===== config.mk =====
export PLATFORM = asap7
export DESIGN_NAME = regfile_sb
export DESIGN_NICKNAME = d
export VERILOG_FILES = /design/src/rtl/regfile_sb.sv
export SDC_FILE = /design/constraint.sdc
export NUM_CORES = 2
export LEC_CHECK = 0
export BUFFER_PORTS_ARGS = -buffer_cell BUFx4_ASAP7_75t_R
export CORE_ASPECT_RATIO = 1.2
export CORE_UTILIZATION = 45
export CORNER = TC
export DETAILED_ROUTE_END_ITERATION = 8
export HOLD_SLACK_MARGIN = 8.0
export PLACE_DENSITY = 0.64
export SETUP_SLACK_MARGIN = 5.0
export SKIP_LAST_GASP = 1
export SYNTH_ARGS = -nofsm -noshare
export SYNTH_HDL_FRONTEND = slang
export SYNTH_SLANG_ARGS = --single-unit

===== constraint.sdc =====
# times in ps, capacitances in fF
create_clock -name clk -period 6310 [get_ports clk]
set_input_delay 1262 -clock clk [delete_from_list [all_inputs] [get_ports clk]]
set_output_delay 1262 -clock clk [all_outputs]
set_load 5 [all_outputs]

===== src/rtl/regfile_sb.sv =====
// Multi-port register file with byte-enable writes, optional hardwired-zero
// register 0, write-to-read bypass and a per-register pending-write scoreboard.
// Decode reads and reserves destinations; writeback writes and releases them.
module regfile_sb #(
    parameter int DATA_W   = 32,
    parameter int ADDR_W   = 5,
    parameter int NUM_RD   = 2,
    parameter int ZERO_REG = 1,
    parameter int BYPASS   = 1
) (
    input  logic                       clk,
    input  logic                       clr,
    input  logic [NUM_RD*ADDR_W-1:0]   rd_addr,
    output logic [NUM_RD*DATA_W-1:0]   rd_data,
    output logic [NUM_RD-1:0]          rd_busy,
    input  logic                       wr_en,
    input  logic [ADDR_W-1:0]          wr_addr,
    input  logic [DATA_W-1:0]          wr_data,
    input  logic [DATA_W/8-1:0]        wr_be,
    input  logic                       rsv_en,
    input  logic [ADDR_W-1:0]          rsv_addr,
    output logic [ADDR_W:0]            busy_cnt
);

    localparam int DEPTH = 1 << ADDR_W;
    localparam int NB    = DATA_W / 8;

    logic [DATA_W-1:0] mem_q [DEPTH];
    logic [DEPTH-1:0]  busy_q;
    logic [DEPTH-1:0]  busy_d;
    logic [ADDR_W:0]   cnt_q;
    logic [ADDR_W:0]   cnt_d;

    logic              wr_ok;
    logic              rsv_ok;
    logic [DATA_W-1:0] wr_merged;

    // A protected register 0 swallows both writes and reservations.
    assign wr_ok  = wr_en  && !((ZERO_REG != 0) && (wr_addr  == '0));
    assign rsv_ok = rsv_en && !((ZERO_REG != 0) && (rsv_addr == '0));

    // Stored value of the write target with the enabled bytes replaced.
    always_comb begin
        // NOTE: every variable written here gets a value on every path first, so no latch is inferred.
        wr_merged = mem_q[wr_addr];
        for (int b = 0; b < NB; b++) begin
            if (wr_be[b]) begin
                wr_merged[8*b +: 8] = wr_data[8*b +: 8];
            end
        end
    end

    // Register storage; writes land on the rising edge.
    always_ff @(posedge clk or posedge clr) begin
        if (clr) begin
            // NOTE: the array is cleared by reset because software-visible state must read 0 after clr, which forces flops instead of a RAM macro.
            for (int i = 0; i < DEPTH; i++) begin
                mem_q[i] <= '0;
            end
        end else if (wr_ok) begin
            // NOTE: sequential state uses non-blocking assignments so every flop samples pre-edge values.
            mem_q[wr_addr] <= wr_merged;
        end
    end

    // Next scoreboard: write releases first, then a reservation sets, so a same-address reserve wins.
    always_comb begin
        busy_d = busy_q;
        if (wr_ok) begin
            busy_d[wr_addr] = 1'b0;
        end
        if (rsv_ok) begin
            busy_d[rsv_addr] = 1'b1;
        end
    end

    // Population count of the next scoreboard so busy_cnt tracks busy_q exactly.
    always_comb begin
        cnt_d = '0;
        for (int i = 0; i < DEPTH; i++) begin
            cnt_d = cnt_d + {{ADDR_W{1'b0}}, busy_d[i]};
        end
    end

    // Scoreboard and counter registers.
    always_ff @(posedge clk or posedge clr) begin
        if (clr) begin
            busy_q <= '0;
            cnt_q  <= '0;
        end else begin
            busy_q <= busy_d;
            cnt_q  <= cnt_d;
        end
    end

    assign busy_cnt = cnt_q;

    // Independent combinational read ports with optional same-cycle forwarding.
    for (genvar p = 0; p < NUM_RD; p++) begin : g_rd
        logic [ADDR_W-1:0] addr;
        assign addr = rd_addr[p*ADDR_W +: ADDR_W];

        // Select stored, forwarded or hardwired-zero value for this port.
        always_comb begin
            rd_data[p*DATA_W +: DATA_W] = mem_q[addr];
            rd_busy[p]                  = busy_q[addr];
            if ((BYPASS != 0) && wr_ok && (addr == wr_addr)) begin
                rd_data[p*DATA_W +: DATA_W] = wr_merged;
                rd_busy[p]                  = rsv_ok && (rsv_addr == addr);
            end
            if ((ZERO_REG != 0) && (addr == '0)) begin
                rd_data[p*DATA_W +: DATA_W] = '0;
                rd_busy[p]                  = 1'b0;
            end
        end
    end

endmodule


After elaboration in Yosys (flattened, before gate mapping):

Cells that the tools add are included.

* add/subtract/negate cells: 31
* $lt $le $gt $ge: 10
* equality and inequality tests: 4
* mux-type cells: 34
* bitwise gates (word level): 6
* reduce and logical (&&, ||, !) cells: 15

Operator list (number)
* $bwmux 1024: 1
* $bmux 32 s5: 3
* $mux 32: 13
* $demux 32 s5: 1
* $add 6x1->6: 26
* $and 32x32->32: 1
* $mux 8: 4
* $not 32->32: 1
* $or 32x32->32: 1
* $lt 5x6->1 const B: 4
* $eq 5x5->1: 4
* $logic_not 5->1: 4
* $ge 6x6->1 const B: 3
* $not 5->6: 3
* $bmux 1 s5: 2
* $demux 1 s5: 2
* $ge 5x1->1 const B: 2
* $logic_and 1x1->1: 9
* $mux 1: 8
* $add 5x1->6: 1
* $lt 6x1->1 const B: 1
* $add 4x1->5: 1
* $add 3x1->4: 1
* $add 2x1->3: 1
* 2 further kinds: 3

* register bits after elaboration: 1062
* input bits: 60
* output and inout port bits: 72
* word-level logic and storage cells: 134

Longest topological paths before layout:

* depth in word-level cells: 40
* mapped depth: 29
* depth with buffers taken out: 23

Worst setup path after synthesis:

No wires, ideal clock.

* kind: in2out
* start: in wr_addr[1]
* end: out rd_data[63]
* arrival time: 1561.3 ps
* data required time: 5048.0 ps
* setup slack: 3486.7 ps
* stages on the path: 11
* buffers on the path: 4
* cell sequence: BUFx6f INVx2 BUFx4f BUFx2 OA211x2 OA21x2 OR4x1 OR4x1 OA21x2 BUFx3 AO21x1

* word-level cells in the longest chain between the ends: 7
* elaborated cells on any way between the ends: 12
* those cells by class: 1 x eq/ne; 6 x mux; 1 x bitwise; 4 x reduce/logical

RTL lines
* from (decl): RTL line 17 `input logic [ADDR_W-1:0] wr_addr,`
* $not 5->6 (implied by the code): RTL line 45 `wr_merged = mem_q[wr_addr];`
* $bmux 32 s5: RTL line 45
* $mux 32 (implied by the code) (2 in a row): RTL line 45
* $mux 8: RTL line 47 `if (wr_be[b]) begin`
* $mux 32 *: RTL line 107 `if ((BYPASS != 0) && wr_ok && (addr == wr_addr)) begin`
* $mux 32 *: RTL line 111 `if ((ZERO_REG != 0) && (addr == '0)) begin`
* to (decl): RTL line 14 `output logic [NUM_RD*DATA_W-1:0] rd_data,`

Mark *: on every way between the ends. The rest lies on a longest branch, timed or not. The select of a mux whose other input is x is not followed.

Worst setup path in the final report:

* start: in wr_addr[0]
* end: out rd_data[24]

Same word-level chain as after synthesis.

==> results.cfg <==
[outcome]
outcome = complete, but fails checks
violations = slew limit

[cells_and_area]
final_area_um2 = 1170
multi_input_area_um2 = 621
final_nets = 9586
regArea_um2 = 390
utilization_pct = 47.3
drive_gt1_share_pct = 23.2
syn2layout_area_growth_pct = 4.50
diodes = 0
nFillCells = 12800

[power_and_ir_drop]
leakagePower_nw = 769
powerDensity_nw_per_um2 = 733
worst_ir_drop_vdd_mv = 0.955

[detailed_routing]
vias_per_cell = 9.69
remaining_drc_errors = 0
dr.pass1.iters = 6
wire_per_inst_um = 4.21
vias = 97400
antenna_left = 0
drt_iter0_markers = 3416
routed_wl_um = 42300

[timing]
timing.fmax_mhz = 307
rsz0062_at_grt = no
setup_viol = 0
hold_viol = 0
worst_slew_margin_rel_pct = -36.3
fin_tns_setup_ps = 0
fin_skew_ps = 12.4
drv_slew = 183
period_minus_slack_ps = 3262
fin_crit_sh_pct = 51.7
worstMarginPinSlew_ps = 436

[grt]
grt.busiest_layer = M2
m4_usage_pct = 7.79
grt_pass1_wl_um = 56800
use_m3_pct = 37.0
grt_start_max_net_pins = 156
grt_overflow_total = 0
grt_usage_pct = 18.0
m2_usage_pct = 38.3
grt_pass1_vias = 78400

[setup_path]
path_cells = BUFx12 -> BUFx3 -> BUFx10 -> BUFx24 -> OA21x2 -> AO222x2 -> OR5x1 -> OR4x1 -> OA21x2 -> AO32x1 -> BUFx4
worstPathArrival_ps = 2000
critPathLaunchType = primary input
slowest_stage = BUFx3
cp_data_required_time_ps = 5048
cp_common_cell = OA21x2
critPathTopFamily = buffers and inverters
critPathMaxStageDelay_ps = 95
crit_path_end_kind = output pin
crit_buf_inv = 5
critPathMaxFanout = 86
crit_type = in -> out

[synthesis]
syn_inst = 9035
seq_area_frac_synth_pct = 35.0
syn_area_um2 = 1120
avgSynthCellArea_um2 = 0.123
yosysWarnings = 1
synth.ff_latch_count = 1029
ys_types = 41

[flow_run]
maxCapViolations = 0

[min_path]
hold_path.class = reg -> reg

[die]
coreArea_um2 = 2460
die_area_um2 = 2680
rows = 201
fp.dieW_um = 47.4
die_h_um = 56.5
start_util_pct = 45.3
ios = 132

[place]
dp_hpwl_um = 24100
gp_congestion = 0.621
portBuffers = 131
placed_area_um2 = 1130

[cts]
cts_buffers = 58
clock_latency_ps = 108
tritoncts = done
clock_sinks = 1029
cts_buffer_depth = 3
postCtsSetupRepairBufs = 0
cts-root-buf = BUFx16f
cts_hold_buf = 0
clkTransAtPathRegs_ps = 18
htree_levels = 2
cts.repair.resized = 0
worst paths after layout:
| check | cells past startpoint | startpoint | to | slack (ps) |
|---|---|---|---|---|
| worst max-delay path | 11 | wr_addr[0] | rd_data[24] | 3048 |
| worst min-delay path | 1 | busy_q[18]$_DFF_PP0_ | busy_q[18]$_DFF_PP0_ | 64 |
| worst max register to register | 19 | busy_q[7]$_DFF_PP0_ | busy_cnt[3]$_DFF_PP0_ | 5541 |
| worst min register to register | 1 | busy_q[18]$_DFF_PP0_ | busy_q[18]$_DFF_PP0_ | 64 |
| max in group asynchronous | 6 | clr | busy_q[3]$_DFF_PP0_ | 4608 |
| min in group asynchronous | 2 | clr | mem_q[58]$_DFFE_PP0P_ | 1185 |
per-layer routing:
metal  vias up  wire, µm
M1       31100         -
M2       54300     12000
M3       10700     20400
M4        1276      7820
M5          47      2030
M6          22        34
M7           -       104
power by group:
| part | total (mW) | leakage [nW] | switching, mW | internal (mW) |
|---|---|---|---|---|
| sequential | 0.312 | 189 | 0.0635 | 0.248 |
| clock | 0.179 | 48.7 | 0.0741 | 0.104 |
| combinational | 0.364 | 531 | 0.178 | 0.185 |
| total | 0.854 | 769 | 0.316 | 0.538 |
flip-flops by register name, indices dropped and copies added, names as in the netlist:
| register | flops |
|---|---|
| busy_cnt | 6 |
| busy_q | 31 |
| mem_q | 992 |
layout make-up:
| type | instances | share of cell area (%) |
|---|---|---|
| clock inverters | 14 | 0.133 |
| inverters | 703 | 2.67 |
| tie cells | 1029 | 3.86 |
| flip-flops and latches | 1029 | 33.5 |
| repair buffers | 300 | 2.77 |
| clock buffers | 90 | 2.54 |
| well taps | 503 | 1.26 |
| multi-input cells | 6381 | 53.3 |
through the flow:
step,cells,setup WS (ps),total power [mW],hold slack (ps)
2_1_floorplan,10100,2156,0.641,58.7
3_3_place_gp,9944,3103,0.668,63.6
3_5_place_dp,9944,3103,0.672,64.1
4_1_cts,10000,3101,0.848,63.6
5_1_grt,10000,3062,0.876,65.9
6_report,10000,3048,0.854,63.7
kinds of logic after synthesis:
logic type               Yosys count  synth area share (%)
adder cells (fa/ha/maj)           25                 0.451
flip-flops                      1029                  35.0
AND/OR/NAND/NOR                 3193                  25.3
buffers and inverters           1624                  9.32
AO/OA/AOI/OAI                   3135                  29.6
other                              1               0.00392
XOR/XNOR                          28                 0.403
Yosys cell counts, drive strengths merged:
library cell	n	area, µm²
AO21	1376	120
NAND2	1302	114
OA211	1232	144
NOR2	1061	92.8
DFFASRHQN	1029	390
BUF	921	73.1
INV	703	30.8
OR3	325	28.4
OA21	230	23.5
AND2	180	15.7
AND3	162	14.2
AO221	70	10.2
OR4	70	7.14
AO32	42	4.90
OA33	39	5.69
OR5	37	4.32
OR2	31	2.71
AO33	30	4.37
OAI22	28	4.08
OAI21	27	3.15
XNOR2	26	4.17
FA	24	4.90
AND4	22	2.29
OA22	17	2.48
AOI221	14	2.86
AO22	13	1.71
AOI22	9	1.31
AO222	7	1.22
AND5	3	0.525
XOR2	2	0.321
AOI211	1	0.175
MAJ	1	0.131
TIEHI	1	0.0437
cells in the final DEF, fill, tap and decap left out, types with 180 or more instances in the layout:
master	n
AND2x2	180
AO21x1	1376
DFFASRHQNx1	1029
INVx1	691
NAND2x1	1302
NOR2x1	1061
OA211x2	1232
OA21x2	230
OR3x1	325
TIEHIx1	1029
Power figures use the tool's default switching activity.
